[config.mk]
export PLATFORM = ihp-sg13g2
export DESIGN_NAME = reg_writeback_arb
export DESIGN_NICKNAME = d
export VERILOG_FILES = /design/src/rtl/reg_writeback_arb.sv
export SDC_FILE = /design/constraint.sdc
export NUM_CORES = 1
export LEC_CHECK = 0
export BUFFER_PORTS_ARGS = -buffer_cell sg13g2_buf_2
export CAP_MARGIN = 10
export CORE_ASPECT_RATIO = 0.75
export CORE_MARGIN = 24
export CORE_UTILIZATION = 57
export CTS_CLUSTER_DIAMETER = 50
export DETAILED_ROUTE_END_ITERATION = 16
export GPL_ROUTABILITY_DRIVEN = 0
export GPL_TIMING_DRIVEN = 1
export HOLD_SLACK_MARGIN = 0.02
export PLACE_DENSITY_LB_ADDON = 0.05
export SLEW_MARGIN = 30
export SYNTH_ARGS = -nofsm -noshare
export SYNTH_HDL_FRONTEND = slang
export SYNTH_SLANG_ARGS = --single-unit
[constraint.sdc]
create_clock -name CLK -period 1.5 [get_ports CLK]
set_input_delay 0.15 -clock CLK [delete_from_list [all_inputs] [get_ports CLK]]
set_output_delay 0.15 -clock CLK [all_outputs]
set_load 0.02 [all_outputs]
[src/rtl/reg_writeback_arb.sv]
// Register-file write-port arbiter: ALU results take priority, and memory results are buffered in a small FIFO.
// Also tracks which registers still have an outstanding memory-sourced write (PEND).
module reg_writeback_arb #(
  parameter int DEPTH = 2,
  parameter int PTR_W = $clog2(DEPTH)
) (
  input  logic             CLK,
  input  logic             RST,
  input  logic             ALU_VALID,
  input  logic [4:0]       ALU_WA,
  input  logic [31:0]      ALU_WD,
  input  logic             MEM_VALID,
  output logic             MEM_READY,
  input  logic [4:0]       MEM_WA,
  input  logic [31:0]      MEM_WD,
  input  logic             ISSUE_VALID,
  input  logic [4:0]       ISSUE_RD,
  output logic             RF_EN,
  output logic [4:0]       RF_WA,
  output logic [31:0]      RF_WD,
  output logic [31:0]      PEND,
  output logic [PTR_W:0]   FIFO_CNT
);

  localparam logic [PTR_W:0]   FULL_CNT = (PTR_W+1)'(DEPTH);
  localparam logic [PTR_W:0]   CNT_ONE  = (PTR_W+1)'(1);
  localparam logic [PTR_W-1:0] PTR_ONE  = PTR_W'(1);

  logic [4:0]       fifo_wa [DEPTH];
  logic [31:0]      fifo_wd [DEPTH];
  logic [PTR_W-1:0] rd_ptr_reg;
  logic [PTR_W-1:0] wr_ptr_reg;
  logic [PTR_W:0]   cnt_reg;
  logic [31:0]      pend_reg;
  logic             rf_en_reg;
  logic [4:0]       rf_wa_reg;
  logic [31:0]      rf_wd_reg;

  logic             alu_w;
  logic             mem_acc;
  logic             fifo_empty;
  logic             pop;
  logic             bypass;
  logic             push;
  logic             commit_en;
  logic [4:0]       commit_wa;
  logic [31:0]      commit_wd;
  logic [31:0]      set_mask;
  logic [31:0]      clr_mask;
  logic [31:0]      pend_next;

  assign MEM_READY = (cnt_reg != FULL_CNT);

  always_comb begin
    alu_w      = ALU_VALID && (ALU_WA != 5'd0);
    mem_acc    = MEM_VALID && MEM_READY;
    fifo_empty = (cnt_reg == '0);
    pop        = !alu_w && !fifo_empty;
    // Bypass only when the FIFO is empty, so memory results stay in acceptance order
    bypass     = !alu_w && fifo_empty && mem_acc && (MEM_WA != 5'd0);
    push       = mem_acc && (MEM_WA != 5'd0) && !bypass;
    commit_en  = alu_w || pop || bypass;

    commit_wa = ALU_WA;
    commit_wd = ALU_WD;
    clr_mask  = 32'd0;
    if (!alu_w) begin
      if (pop) begin
        commit_wa = fifo_wa[rd_ptr_reg];
        commit_wd = fifo_wd[rd_ptr_reg];
      end else begin
        commit_wa = MEM_WA;
        commit_wd = MEM_WD;
      end
      if (pop || bypass) clr_mask = 32'd1 << commit_wa;
    end

    set_mask = (ISSUE_VALID && (ISSUE_RD != 5'd0)) ? (32'd1 << ISSUE_RD) : 32'd0;
    // Set is applied after clear so a same-cycle reissue keeps the register pending
    pend_next    = (pend_reg & ~clr_mask) | set_mask;
    pend_next[0] = 1'b0;
  end

  always_ff @(posedge CLK) begin
    if (push) begin
      fifo_wa[wr_ptr_reg] <= MEM_WA;
      fifo_wd[wr_ptr_reg] <= MEM_WD;
    end
  end

  always_ff @(posedge CLK) begin
    if (RST) begin
      rd_ptr_reg <= '0;
      wr_ptr_reg <= '0;
      cnt_reg    <= '0;
      pend_reg   <= 32'd0;
      rf_en_reg  <= 1'b0;
      rf_wa_reg  <= 5'd0;
      rf_wd_reg  <= 32'd0;
    end else begin
      if (push) wr_ptr_reg <= wr_ptr_reg + PTR_ONE;
      if (pop)  rd_ptr_reg <= rd_ptr_reg + PTR_ONE;
      case ({push, pop})
        2'b10:   cnt_reg <= cnt_reg + CNT_ONE;
        2'b01:   cnt_reg <= cnt_reg - CNT_ONE;
        default: cnt_reg <= cnt_reg;
      endcase
      pend_reg  <= pend_next;
      rf_en_reg <= commit_en;
      if (commit_en) begin
        rf_wa_reg <= commit_wa;
        rf_wd_reg <= commit_wd;
      end
    end
  end

  assign RF_EN    = rf_en_reg;
  assign RF_WA    = rf_wa_reg;
  assign RF_WD    = rf_wd_reg;
  assign PEND     = pend_reg;
  assign FIFO_CNT = cnt_reg;

  a_no_x0_write: assert property (@(posedge CLK) disable iff (RST) RF_EN |-> (RF_WA != 5'd0));
  a_cnt_bound:   assert property (@(posedge CLK) disable iff (RST) cnt_reg <= FULL_CNT);

endmodule

After elaboration in Yosys (flattened, before gate mapping)
Memory sizes are Yosys's and may differ from the RTL's. A register that Yosys moved wholly into a read port is not among the register bits.
Cells that the tools add are included.
W data, S select, Z words.
{ "totals": {"regBits": 74, "ramBits": 74, "inputBits": 84, "out_inout_bits": 73, "wordCells": 57, "mem_count": 2} }
{ "memory_table": {"columns": ["memory", "depth", "width", "read_ports", "rd_clocked_by_memory_dff", "write_ports", "line_no", "rtl"], "rows": [
  ["fifo_wd", 2, 32, 1, 1, 1, "30", "logic [31:0] fifo_wd [DEPTH];"],
  ["fifo_wa", 2, 5, 1, 1, 1, "29", "logic [4:0] fifo_wa [DEPTH];"]
]} }
{ "op_classes": {"n_addsub": 4, "n_eq_ne": 3, "shifts": 2, "muxes": 15, "bitwise_logic": 3, "reduce_logical": 20} }
{ "op_table": {"columns": ["cell", "count"], "rows": [
  ["$mux W32", 5],
  ["$shl A1 B5 Y32 const A", 2],
  ["$and A32 B32 Y32", 1],
  ["$not A32 Y32", 1],
  ["$or A32 B32 Y32", 1],
  ["$mux W5", 3],
  ["$reduce_bool A5 Y1", 3],
  ["$logic_and A1 B1 Y1", 9],
  ["$mux W1", 6],
  ["$pmux W2 S2", 1],
  ["$logic_not A1 Y1", 3],
  ["$logic_or A1 B1 Y1", 3],
  ["$add A1 B1 Y1 const B", 2],
  ["$add A2 B1 Y2 const B", 1],
  ["$eq A2 B1 Y1 const B", 1],
  ["$eq A2 B2 Y1 const B", 1],
  ["$logic_not A2 Y1", 1],
  ["$ne A2 B2 Y1 const B", 1],
  ["$reduce_bool A2 Y1", 1],
  ["$sub A2 B1 Y2 const B", 1]
]} }

Depth between registers and ports, before layout
Gate-level depths: netlist of run 1.
{ "logic_depth": {"ltp_word": 12, "ltp_mapped": 10, "mapped_depth_nobuf": 5} }

Worst setup path after synthesis of run 1
Ideal clock, no wire load.
{ "synth_path": {"path_kind": "flip-flop to flip-flop", "from": "reg cnt_reg[0] (netlist: FIFO_CNT[0])", "to": "mem fifo_wa[0][1]", "setup_time_ns": 0.119, "arrival_ns": 1.097, "required_time_ns": 1.381, "setup_slack_ns": 0.284, "path_stages_with_launch": 9, "path_buffers": 3, "period_less_slack_ns": 1.216, "cell_sequence": "dfrbpq_1 > buf_8 > inv_2 > a221oi_1 > o21ai_1 > nand2b_2 > buf_8 > buf_16 > mux2_1"} }
{ "synth_via": {"elab_chain_len": 8, "word_cells_on_any_way": 11, "cone_classes": "eq/ne: 1; mux: 2; reduce/logical: 8"} }
{ "synth_rtl": {"columns": ["element", "line_no", "rtl"], "rows": [
  ["from (decl)", "33", "logic [PTR_W:0] cnt_reg;"],
  ["from (signal assigned)", "104", "2'b10: cnt_reg <= cnt_reg + CNT_ONE;"],
  ["from (signal assigned)", "105", "2'b01: cnt_reg <= cnt_reg - CNT_ONE;"],
  ["from (signal assigned)", "106", "default: cnt_reg <= cnt_reg;"],
  ["$ne A2 B2 Y1 or $logic_not A2 Y1 (tied branches)", "52, 57", null],
  ["$logic_and A1 B1 Y1, on equally long branches", "56, 60", null],
  ["$logic_and A1 B1 Y1 (2 in a row)", "60", "bypass = !alu_w && fifo_empty && mem_acc && (MEM_WA != 5'd0);"],
  ["$logic_not A1 Y1", "61", "push = mem_acc && (MEM_WA != 5'd0) && !bypass;"],
  ["$logic_and A1 B1 Y1 (*)", "61", null],
  ["$mux W1 (*)", "85", "if (push) begin"],
  ["$mux W1 (not written as such) (*)", "86", "fifo_wa[wr_ptr_reg] <= MEM_WA;"],
  ["to (decl)", "29", null]
]} }
Mark *: on every way between the ends. The rest lies on a longest branch, timed or not.

Worst setup path in the final report of run 1
{ "layout_path": {"from": "in ALU_WA[2]", "to": "reg pend_reg[23] (netlist: PEND[23])"} }
{ "layout_via": {"elab_chain_len": 12, "word_cells_on_any_way": 16, "cone_classes": "shift: 1; mux: 4; bitwise: 3; reduce/logical: 8"} }
{ "layout_rtl": {"columns": ["element", "line_no", "rtl"], "rows": [
  ["from (decl)", "10", "input logic [4:0] ALU_WA,"],
  ["$reduce_bool A5 Y1 (*)", "55", "alu_w = ALU_VALID && (ALU_WA != 5'd0);"],
  ["$logic_and A1 B1 Y1 (*)", "55", null],
  ["$logic_not A1 Y1", null, null],
  ["$logic_and A1 B1 Y1, on equally long branches", "58, 60", null],
  ["$mux W5 or $logic_and A1 B1 Y1 (tied branches)", "68, 60", null],
  ["$mux W5 or $logic_and A1 B1 Y1 (tied branches)", "67, 60", null],
  ["$shl A1 B5 Y32 or $logic_or A1 B1 Y1 (tied branches)", "75", "if (pop || bypass) clr_mask = 32'd1 << commit_wa;"],
  ["$mux W32", "75", null],
  ["$mux W32 (*)", "67", "if (!alu_w) begin"],
  ["$not A32 Y32 (*)", "80", "pend_next = (pend_reg & ~clr_mask) | set_mask;"],
  ["$and A32 B32 Y32 (*)", "80", null],
  ["$or A32 B32 Y32 (*)", "80", null],
  ["to (signal assigned)", "108", "pend_reg <= pend_next;"],
  ["to (decl)", "34", "logic [31:0] pend_reg;"]
]} }
Mark *: on every way between the ends. The rest lies on a longest branch, timed or not. The select of a mux whose other input is x is not followed.
A chain may end at the register's enable or synchronous reset.

==> run summary, run 1 <==
status -> finished, violations left
failing checks -> fanout limit
pre-CTS setup slack -> 0.03530 ns
sequential-to-total area share from yosys stat -> 0.5042
clock power share -> 0.355
Ports -> 157
Die Y -> 185.6 um
LEAKAGE -> 446.7 nW
total of max-cap violations -> 0
R2R cell count -> 7
initial antenna violation count -> 0
CTS Sinks -> 148
final instance area -> 19740 um2
Cells after Synth -> 820
Vias/cell -> 5.822
insertion delay to the later sink of the worst-skew pair -> 0.37 ns
FF-to-FF setup slack -> 0.13 ns
Worst Hold End -> RF_WA[3]
simple-gate share of the synthesized area -> 0.1500
pwr/cell area -> 660.0 nW/um2
Max Clock Skew -> 0.008230 ns
Slew @ Worst Pin -> 0.3327 ns
Root Driver -> buf_8
Synth Warn # -> 1
CTS tree -> done
placed instance count -> 1159
post-synth cell types -> 35
Critical Path AT -> 1.70 ns
Tapcells -> 0
die width -> 231.4 um
max reg flops -> 64
Synth Flop Type -> dfrbpq_1
max-fanout violation count -> 1
CTS Buffer Depth -> 3
Critical Path Sink Type -> register
vias in the first global route -> 7633
xor/xnor cell area share of the yosys netlist -> 0.002019
Switching Fraction -> 0.1971
total grt overflow -> 0
r2r endpoint -> PEND[2]
DR WL/cell -> 27.73 um
WS Path Type -> in -> reg
period utilization -> 0.9736
origin of the critical flop-to-flop path -> FIFO_CNT[1]
HP Class -> in -> reg
hold path depth -> 3
dpl cell area -> 17010 um2
crit path time final -> 1.460 ns
multiplexer area fraction after synthesis -> 0.1388
H-tree depth -> 5
Core Util, Final -> 0.8135
max-slew violations -> 0
area of the multi-input gates -> 6254 um2
largest register by flop count -> fifo_wd
die area -> 42940 um2
Post-Route WL -> 35.75 mm
Metal4 wire len -> 1.598 mm
compound-cell area share of the yosys netlist -> 0.1424
CP Launch Type -> input pin
sequential share of power -> 0.511
Metal2 wire length -> 18.83 mm
Hold Vio Cnt, Final -> 0
Initial Util -> 0.5928
port bufs -> 155
cell internal pwr -> 10.46 mW
Layout Area Growth over Synthesis -> 37.23%
Yosys reg bits -> 148
hold slack -> 0.04679 ns
largest net degree at the start of global routing -> 17
Total GRT Usage -> 0.1095
total power -> 13.02 mW
Worst-path clk slew -> 0.03 ns
DPL Wire Length -> 26.40 mm
CP required -> 1.74 ns
wire length of the first global-routing pass -> 54.16 mm
CTS buffer count -> 49
DRC -> 0
critical path peak fanout -> 7
share of cells above drive strength 1 -> 0.2017
Vias -> 7505
hold path startpoint -> ALU_WA[3]
Reg area -> 7252 um2
Gate power share -> 0.134
1st-pass router iterations -> 4
Final TNS setup -> 0 ns
Setup violations, final -> 0
Metal3 WL post-DR -> 15.28 mm
f_max -> 684.8 MHz
Core Area -> 24260 um2
post-route ant nets -> 0
main combinational cell family by area after synthesis -> simple AND/OR/NAND/NOR gates
row count -> 35
Ant. Diodes -> 0
Finished Layout Cells -> 1289
Fill cells -> 928
fin nets -> 1363
NetSw -> 2.567 mW
Worst VDD drop -> 10870 uV
syn avg cell area -> 17.54 um2
synthesized area -> 14380 um2
final worst slack -> 0.03962 ns
worst relative slew slack -> 0.8673
initial DRC count -> 412
==> power by group through the flow <==
| stage | clock network, mW | registers (mW) | logic (mW) |
|---|---|---|---|
| 6_report | 4.62 | 6.66 | 1.75 |
| 5_1_grt | 4.84 | 6.73 | 1.90 |
| 4_1_cts | 4.62 | 6.66 | 1.72 |
| 3_5_place_dp | 0 | 6.69 | 1.59 |
| 3_3_place_gp | 0 | 6.67 | 1.55 |
| 2_1_floorplan | 0 | 6.65 | 1.10 |
==> cell usage after synthesis (all sizes together) (4+ instances only) <==
| cell | count | area [um2] |
|---|---|---|
| a22oi | 16 | 173.6 |
| nand2b | 11 | 105.2 |
| buf | 72 | 811.0 |
| and2 | 4 | 36.29 |
| nand3b | 7 | 88.91 |
| nand4 | 6 | 65.32 |
| mux2 | 110 | 1996 |
| o21ai | 89 | 807.4 |
| a21oi | 110 | 997.9 |
| nor3 | 58 | 540.7 |
| nor2 | 107 | 780.2 |
| dfrbpq | 148 | 7250 |
| nand2 | 27 | 196.0 |
| inv | 13 | 74.39 |
| nor4 | 5 | 76.20 |
| nand3 | 15 | 136.1 |
| or2 | 6 | 54.43 |
| nor2b | 4 | 36.29 |
==> cell usage in the layout (no fill, tap or decap), types with 2 or more instances in the layout <==
cell type,count
a21oi_1,109
a221oi_1,3
a22oi_1,16
and2_1,4
buf_1,68
buf_16,16
buf_2,183
buf_4,10
buf_8,37
dfrbpq_1,147
dlygate4sd3_1,68
inv_1,23
inv_2,2
mux2_1,110
nand2_1,27
nand2b_1,10
nand3_1,15
nand3b_1,7
nand4_1,6
nor2_1,105
nor2_2,2
nor2b_1,4
nor3_1,56
nor3_2,2
nor4_1,2
nor4_2,3
o21ai_1,89
or2_1,5
tiehi,148
xnor2_1,2
==> cells by family (layout without fill, tap and decap cells) <==
group | after synthesis | count (layout)
other | 2 | 149
buffers and inverters | 85 | 407
muxes | 110 | 110
and+or+nand+nor | 253 | 253
AOI/OAI and AO/OA | 220 | 220
xor gates and xnor gates | 2 | 2
DFF | 148 | 148
==> critical path, stage by stage <==
cell	delay, ns
dlygate4sd3_1	0.36
buf_2	0.09
nor3_2	0.17
a21oi_2	0.12
buf_2	0.15
buf_2	0.13
nor2_2	0.12
buf_2	0.16
o21ai_1	0.15
a21oi_1	0.10
==> worst max-delay path by stage <==
stage	from	to	slack, ns	cells after the start
final	ALU_WA[2]	PEND[23]	0.04	10
after global routing	ALU_WA[2]	PEND[28]	-0.02	9
after CTS	FIFO_CNT[0]	PEND[26]	0.003	7
after detailed placement	ALU_VALID	PEND[28]	0.04	9
after global placement	ALU_VALID	PEND[12]	0.08	9
after floorplan	FIFO_CNT[0]	fifo_wa[0][1]	0.28	8
==> metal layers <==
| layer | track usage | share of wire |
|---|---|---|
| Metal2 | 0.2814 | 0.53 |
| Metal5 | 0.0003989 | 0.0011 |
| Metal4 | 0.002697 | 0.045 |
| Metal3 | 0.1679 | 0.43 |
==> area by class of cell <==
type,count,area share
multi-input cells,585,0.3169
inverters,13,0.003769
repair buffers,333,0.1775
clock inverters,12,0.003310
tie cells,149,0.05479
flip-flops and latches,148,0.3675
clock buffers,49,0.07622
==> what timing repair did <==
action	CTS	global route
endpoints found under the hold margin	102	0
endpoints found under the setup margin	0	80
hold buffers	68	0
setup buffers	0	1
resized for setup	0	12
Power figures use the tool's default switching activity.
==> inputs of run 2 (changes only) <==
ABC_AREA = 1   (was not set)
CORE_UTILIZATION = 56   (was 57)
==> run summary, run 2 <==
largest net degree at the start of global routing -> 17 (unchanged)
fin nets -> 1427 (+4.7%)
die area -> 41130 um2 (-4.2%)
sequential-to-total area share from yosys stat -> 0.5430 (+0.03879)
DR WL/cell -> 23.80 um (-14%)
post-synth top area share -> 0.5430 (+0.03879)
Core Area -> 22890 um2 (-5.7%)
Fill cells -> 958 (+3.2%)
failing checks -> fanout limit
crit path time final -> 1.377 ns (-0.08305 ns)
DRC -> 0 (unchanged)
Worst-path clk slew -> 0.03 ns (about the same)
Final TNS setup -> 0 ns (unchanged)
Reg area -> 7250 um2 (about the same)
pre-CTS setup slack -> -0.005479 ns (-0.04078 ns)
share of cells above drive strength 1 -> 0.1922 (-0.009541)
hold path startpoint -> ALU_WD[0]
critical path peak fanout -> 8 (+1)
die width -> 226.3 um (-2.2%)
r2r endpoint -> PEND[29]
Vias -> 7221 (-3.8%)
Metal3 WL post-DR -> 13.82 mm (-9.5%)
status -> finished, violations left
LEAKAGE -> 404.3 nW (-9.5%)
total of max-cap violations -> 0 (unchanged)
CP Cell Sequence -> nor2_1 > inv_2 > nand2_1 > buf_8 > buf_1 > nand2_1 > nand2_1 > nand2_1 > nor2b_2 > nand3_1 > nand2_1 > a21oi_1
Root Driver -> buf_8
CP Launch Type -> register
FF-to-FF setup slack -> 0.12 ns (about the same)
initial antenna violation count -> 0 (unchanged)
CTS Buffer Depth -> 3 (unchanged)
HP Class -> in -> reg
insertion delay to the later sink of the worst-skew pair -> 0.37 ns (about the same)
commonest non-fill, non-tap cell in the layout -> nand2_1
Synth Flop Type -> dfrbpq_1
Tapcells -> 0 (unchanged)
Cells after Synth -> 897 (+9.4%)
Crit path largest cell delay -> 0.21 ns (-0.15 ns)
initial DRC count -> 429 (+4.1%)
Total GRT Usage -> 0.1031 (-0.006382)
pwr/cell area -> 787.6 nW/um2 (+19%)
Initial Util -> 0.5835 (-0.009341)
Metal2 wire length -> 17.42 mm (-7.5%)
final worst slack -> 0.1227 ns (+0.08305 ns)
Max Clock Skew -> 0.009047 ns (+0.0008168 ns)
Ant. Diodes -> 0 (unchanged)
cell mode on critical path -> nand2_1
Yosys top cell by area -> dfrbpq_1
Critical Path Sink Type -> register
period utilization -> 0.9182 (-0.05536)
post-route ant nets -> 0 (unchanged)
largest register by flop count -> fifo_wd
Slew @ Worst Pin -> 0.3363 ns (+0.003594 ns)
origin of the critical flop-to-flop path -> FIFO_CNT[1]
CTS buffer count -> 49 (unchanged)
wire length of the first global-routing pass -> 49.87 mm (-7.9%)
Ports -> 157 (unchanged)
Worst VDD drop -> 26510 uV (+140%)
Layout Area Growth over Synthesis -> 38.94%
Yosys reg bits -> 148 (unchanged)
largest cells by area after synthesis -> dfrbpq_1 (54%), nand2_1 (11%), o21ai_1 (8.9%)
Setup violations, final -> 0 (unchanged)
GRT Max-Usage Layer -> Metal2
Synth Warn # -> 1 (unchanged)
Critical Path AT -> 1.62 ns (-0.08 ns)
Die Y -> 181.7 um (-2.1%)
hold path depth -> 3 (unchanged)
Metal2 Use GR -> 0.2637 (-0.01764)
CP required -> 1.74 ns (about the same)
R2R cell count -> 12 (+5)
Metal4 wire len -> 959 um (-40%)
Worst Hold End -> RF_WD[0]
Hold Vio Cnt, Final -> 0 (unchanged)
Vias/cell -> 5.337 (-8.3%)
most frequent cells in the layout -> nand2_1 (206), buf_2 (180), dfrbpq_1 (148), tiehi (148), o21ai_1 (131)
Metal4 usage -> 0.0004233 (-0.002273)
CTS Sinks -> 148 (unchanged)
max-slew violations -> 0 (unchanged)
row count -> 34 (-2.9%)
post-synth cell types -> 26 (-26%)
area of the multi-input gates -> 5011 um2 (-20%)
syn avg cell area -> 14.89 um2 (-15%)
CP max-delay cell -> dfrbpq_1
cell with the most instances after synthesis -> nand2_1
worst relative slew slack -> 0.8659 (-0.001433)
RSZ-0062 raised after global routing -> true
H-tree depth -> 5 (unchanged)
DPL Wire Length -> 24.23 mm (-8.2%)
CTS tree -> done
max reg flops -> 64 (unchanged)
port bufs -> 155 (unchanged)
WS Path Type -> reg -> reg
routing usage on Metal3 -> 0.1594 (-0.008460)
top cells by count, synth -> nand2_1 (207), dfrbpq_1 (148), o21ai_1 (131)
f_max -> 726.0 MHz (+6.0%)
max-fanout violation count -> 1 (unchanged)
Post-Route WL -> 32.20 mm (-9.9%)
1st-pass router iterations -> 5 (+1)
total grt overflow -> 0 (unchanged)
synthesized area -> 13350 um2 (-7.1%)
vias in the first global route -> 7403 (-3.0%)
==> run 2: cell types whose count changed in the layout (fill, tap and decap cells not counted), sizes merged, moves of 26 or more <==
cell	previous run	this run
mux2	110	0
a21oi	110	60
o21ai	89	131
nor3	58	7
nand3	15	100
nor2	107	25
dlygate4sd3	68	42
inv	25	114
nand2	27	208
==> run 2: repair_timing <==
action                                 4_1_cts  5_1_grt
setup buffers                                0        3
hold buffers                                42        0
gates resized for setup                      0       15
setup endpoints to repair                    0      134
endpoints found under the hold margin       75        0
==> run 2: power breakdown <==
group	internal, mW	switching, mW
Combinational	1.05	1.56
Clock	3.18	1.42
Sequential	7.00	0.401
Total	11.2	3.38
==> run 2: per-layer routing <==
layer   vias to the layer above  share of wire
Metal1                     3818              -
Metal2                     3224           0.54
Metal3                      179           0.43
Metal4                        0          0.030
Metal5                        -              0
==> run 2: cell families after synthesis <==
family,after synthesis,synth area share
compound gates,217,0.1521
xor+xnor,2,0.002174
buf+inv,163,0.08289
other cells,2,0.001087
flops,148,0.5430
simple gates,365,0.2188
==> run 2: critical path, delay by kind of cell (launching register included) <==
family	cells	cell delay, ns
flops	1	0.21
simple gates	8	0.72
buf+inv	3	0.26
compound gates	1	0.05
==> run 2: how the worst max path moves through the flow <==
| stage | startpoint | end | depth (start not counted) |
|---|---|---|---|
| after floorplan | FIFO_CNT[0] | PEND[21] | 11 |
| after global placement | ALU_WA[1] | PEND[2] | 12 |
| after detailed placement | ALU_WA[1] | PEND[10] | 12 |
| after CTS | FIFO_CNT[1] | fifo_wd[0][7] | 10 |
| after global routing | FIFO_CNT[1] | PEND[15] | 13 |
| final | FIFO_CNT[1] | PEND[29] | 12 |
==> run 2: area by class of cell <==
type                    count  share of cell area
clock buffers              49             0.08107
clock inverters            12            0.003520
inverters                 102             0.03139
multi-input cells         584              0.2701
flip-flops and latches    148              0.3908
tie cells                 149             0.05828
repair buffers            309              0.1649
==> run 2: per-stage QoR <==
step	instances	power (mW)	utilization	area, um2	hold WS [ns]
2_1_floorplan	1044	8.939	-	14420	0.2631
3_3_place_gp	1247	9.777	0.7091	16230	0.2705
3_5_place_dp	1247	9.876	0.7091	16230	0.2806
4_1_cts	1350	14.57	0.8076	18480	0.02023
5_1_grt	1353	15.24	0.8107	18550	0.03369
6_report	1353	14.61	0.8107	18550	0.04386
==> inputs of run 3 (changes only) <==
BUFFER_PORTS_ARGS = not set   (was -buffer_cell sg13g2_buf_2)
CORE_UTILIZATION = 62   (was 56)
DONT_BUFFER_PORTS = 1   (was not set)
PLACE_DENSITY = 0.87   (was not set)
PLACE_DENSITY_LB_ADDON = not set   (was 0.05)
==> run summary, run 3 (synthesized netlist as in run 2, its figures left out) <==
port bufs -> 0 (-100%)
Core Area -> 20500 um2 (-10%)
Metal4 wire len -> 3.859 mm (+300%)
Final TNS setup -> -0.002913 ns (-0.002913 ns)
cell internal pwr -> 11.15 mW (-0.80%)
cts hold-fix bufs -> 68 (+62%)
Total GRT Usage -> 0.1282 (+0.02503)
Vias/cell -> 6.460 (+21%)
share of cells above drive strength 1 -> 0.09762 (-0.09454)
Tapcells -> 0 (unchanged)
Critical Path Sink Type -> register
Vias -> 7875 (+9.1%)
Gate power share -> 0.170 (-0.009)
Core Util, Final -> 0.8602 (+0.04953)
LEAKAGE -> 338.5 nW (-16%)
Critical Path AT -> 1.74 ns (+0.12 ns)
CP max-delay cell -> dlygate4sd3_1
pre-CTS setup slack -> -0.07336 ns (-0.06788 ns)
CP Launch Type -> input pin
largest net degree at the start of global routing -> 37 (+20)
status -> finished, violations left
Hold Vio Cnt, Final -> 33 (+33)
CTS tree -> done
WS Path Type -> in -> reg
cell mode on critical path -> nor2_2
Max Clock Skew -> 0.009780 ns (+0.0007335 ns)
DR WL/cell -> 31.71 um (+33%)
hold path startpoint -> RST
Slew @ Worst Pin -> 0.3244 ns (-0.01189 ns)
max reg flops -> 64 (unchanged)
CP required -> 1.73 ns (about the same)
crit path from -> ALU_WA[0]
final instance area -> 17630 um2 (-5.0%)
max-fanout violation count -> 1 (unchanged)
commonest non-fill, non-tap cell in the layout -> nand2_1
hold slack -> -0.1587 ns (-0.2025 ns)
largest register by flop count -> fifo_wd
vias in the first global route -> 7453 (+0.68%)
Metal2 wire length -> 19.16 mm (+10%)
Metal3 WL post-DR -> 15.59 mm (+13%)
Ports -> 157 (unchanged)
NetSw -> 3.674 mW (+8.8%)
Post-Route WL -> 38.65 mm (+20%)
post-route ant nets -> 0 (unchanged)
CTS buffer count -> 49 (unchanged)
most frequent cells in the layout -> nand2_1 (201), tiehi (148), dfrbpq_1 (146), o21ai_1 (131), inv_1 (105)
CTS Sinks -> 148 (unchanged)
total of max-cap violations -> 0 (unchanged)
initial antenna violation count -> 0 (unchanged)
Die Y -> 175.1 um (-3.7%)
Crit path largest cell delay -> 0.37 ns (+0.16 ns)
CP Cell Sequence -> dlygate4sd3_1 > inv_1 > nand3_1 > nand2_2 > inv_4 > nor2_2 > inv_4 > nor2_2 > buf_2 > nor2_2 > inv_1 > buf_8 > o21ai_1
worst relative slew slack -> 0.8706 (+0.004743)
Buf/Inv on CP -> 7 (+4)
row count -> 32 (-5.9%)
clock power share -> 0.314 (about the same)
total power -> 14.82 mW (+1.4%)
f_max -> 665.4 MHz (-8.4%)
Worst-path clk slew -> 0.03 ns (about the same)
H-tree depth -> 5 (unchanged)
Setup violations, final -> 1 (+1)
critical path peak fanout -> 8 (unchanged)
die width -> 217.5 um (-3.9%)
period utilization -> 1.002 (+0.08372)
max-slew violations -> 0 (unchanged)
DPL Wire Length -> 23.47 mm (-3.1%)
die area -> 38080 um2 (-7.4%)
pwr/cell area -> 840.7 nW/um2 (+6.7%)
Worst VDD drop -> 13370 uV (-50%)
wire length of the first global-routing pass -> 55.76 mm (+12%)
origin of the critical flop-to-flop path -> FIFO_CNT[1]
Switching Fraction -> 0.2479 (+0.01687)
Layout Area Growth over Synthesis -> 32.02%
Initial Util -> 0.6516 (+0.06808)
Root Driver -> buf_8
insertion delay to the later sink of the worst-skew pair -> 0.37 ns (about the same)
DRC -> 0 (unchanged)
area of the multi-input gates -> 5037 um2 (+0.51%)
initial DRC count -> 872 (+100%)
fin nets -> 1293 (-9.4%)
sequential share of power -> 0.516 (+0.010)
dpl cell area -> 14650 um2 (-9.7%)
HP Class -> in -> reg
RSZ-0062 raised after global routing -> true
Fill cells -> 635 (-34%)
Top delay family on crit path -> buffers and inverters
Ant. Diodes -> 0 (unchanged)
final worst slack -> -0.002913 ns (-0.1256 ns)
1st-pass router iterations -> 5 (unchanged)
Reg area -> 7254 um2 (about the same)
crit path time final -> 1.503 ns (+0.1256 ns)
failing checks -> hold timing, fanout limit, setup timing
total grt overflow -> 0 (unchanged)
CTS Buffer Depth -> 3 (unchanged)
==> run 3: layout make-up <==
cell class | instances | share of cell area
sequential | 148 | 0.4114
multi-input combinational | 584 | 0.2857
timing repair buffer | 175 | 0.1193
clock buffer | 49 | 0.08531
tie | 149 | 0.06134
inverter | 102 | 0.03324
clock inverter | 12 | 0.003705
==> run 3: metal layers <==
layer,up-vias,track usage,part of all wire
Metal1,3552,-,-
Metal2,3681,0.3361,0.50
Metal3,634,0.1828,0.40
Metal4,8,0.01304,0.10
Metal5,-,0,0.00093
==> run 3: timing repair <==
item / 4_1_cts / 5_1_grt
setup buffers: 0 / 19
pin swaps: 0 / 10
resized for setup: 4 / 47
endpoints found under the hold margin: 140 / 34
setup endpoints to repair: 18 / 131
==> run 3: worst reg2reg max path, delay by kind of cell, from the launching register on <==
kind                   cells  stage delay [ns]
AOI/OAI and AO/OA          1             0.14
and+or+nand+nor            4             0.42
buffers and inverters      6             0.56
DFF                        1             0.19
==> run 3: worst paths after layout <==
path	depth (start not counted)	slack [ns]	endpoint
max reg2reg	11	0.04	fifo_wd[1][19]
max	13	-0.003	RF_WD[19]
min	1	-0.16	PEND[5]
min reg2reg	2	0.29	fifo_wd[1][8]
==> run 3: power groups by stage <==
stage,clock (mW),sequential (mW),combinational (mW)
after floorplan,0,7.45,1.49
after global placement,0,7.59,1.90
after detailed placement,0,7.62,1.99
after CTS,4.59,7.60,2.19
after global routing,4.85,7.73,2.76
final,4.66,7.65,2.52
==> run 3: stage by stage <==
step           cells  hold slack (ns)
2_1_floorplan   1044           0.2631
3_3_place_gp    1072           0.2201
3_5_place_dp    1072           0.2186
4_1_cts         1201          -0.1729
5_1_grt         1219          -0.1663
6_report        1219          -0.1587
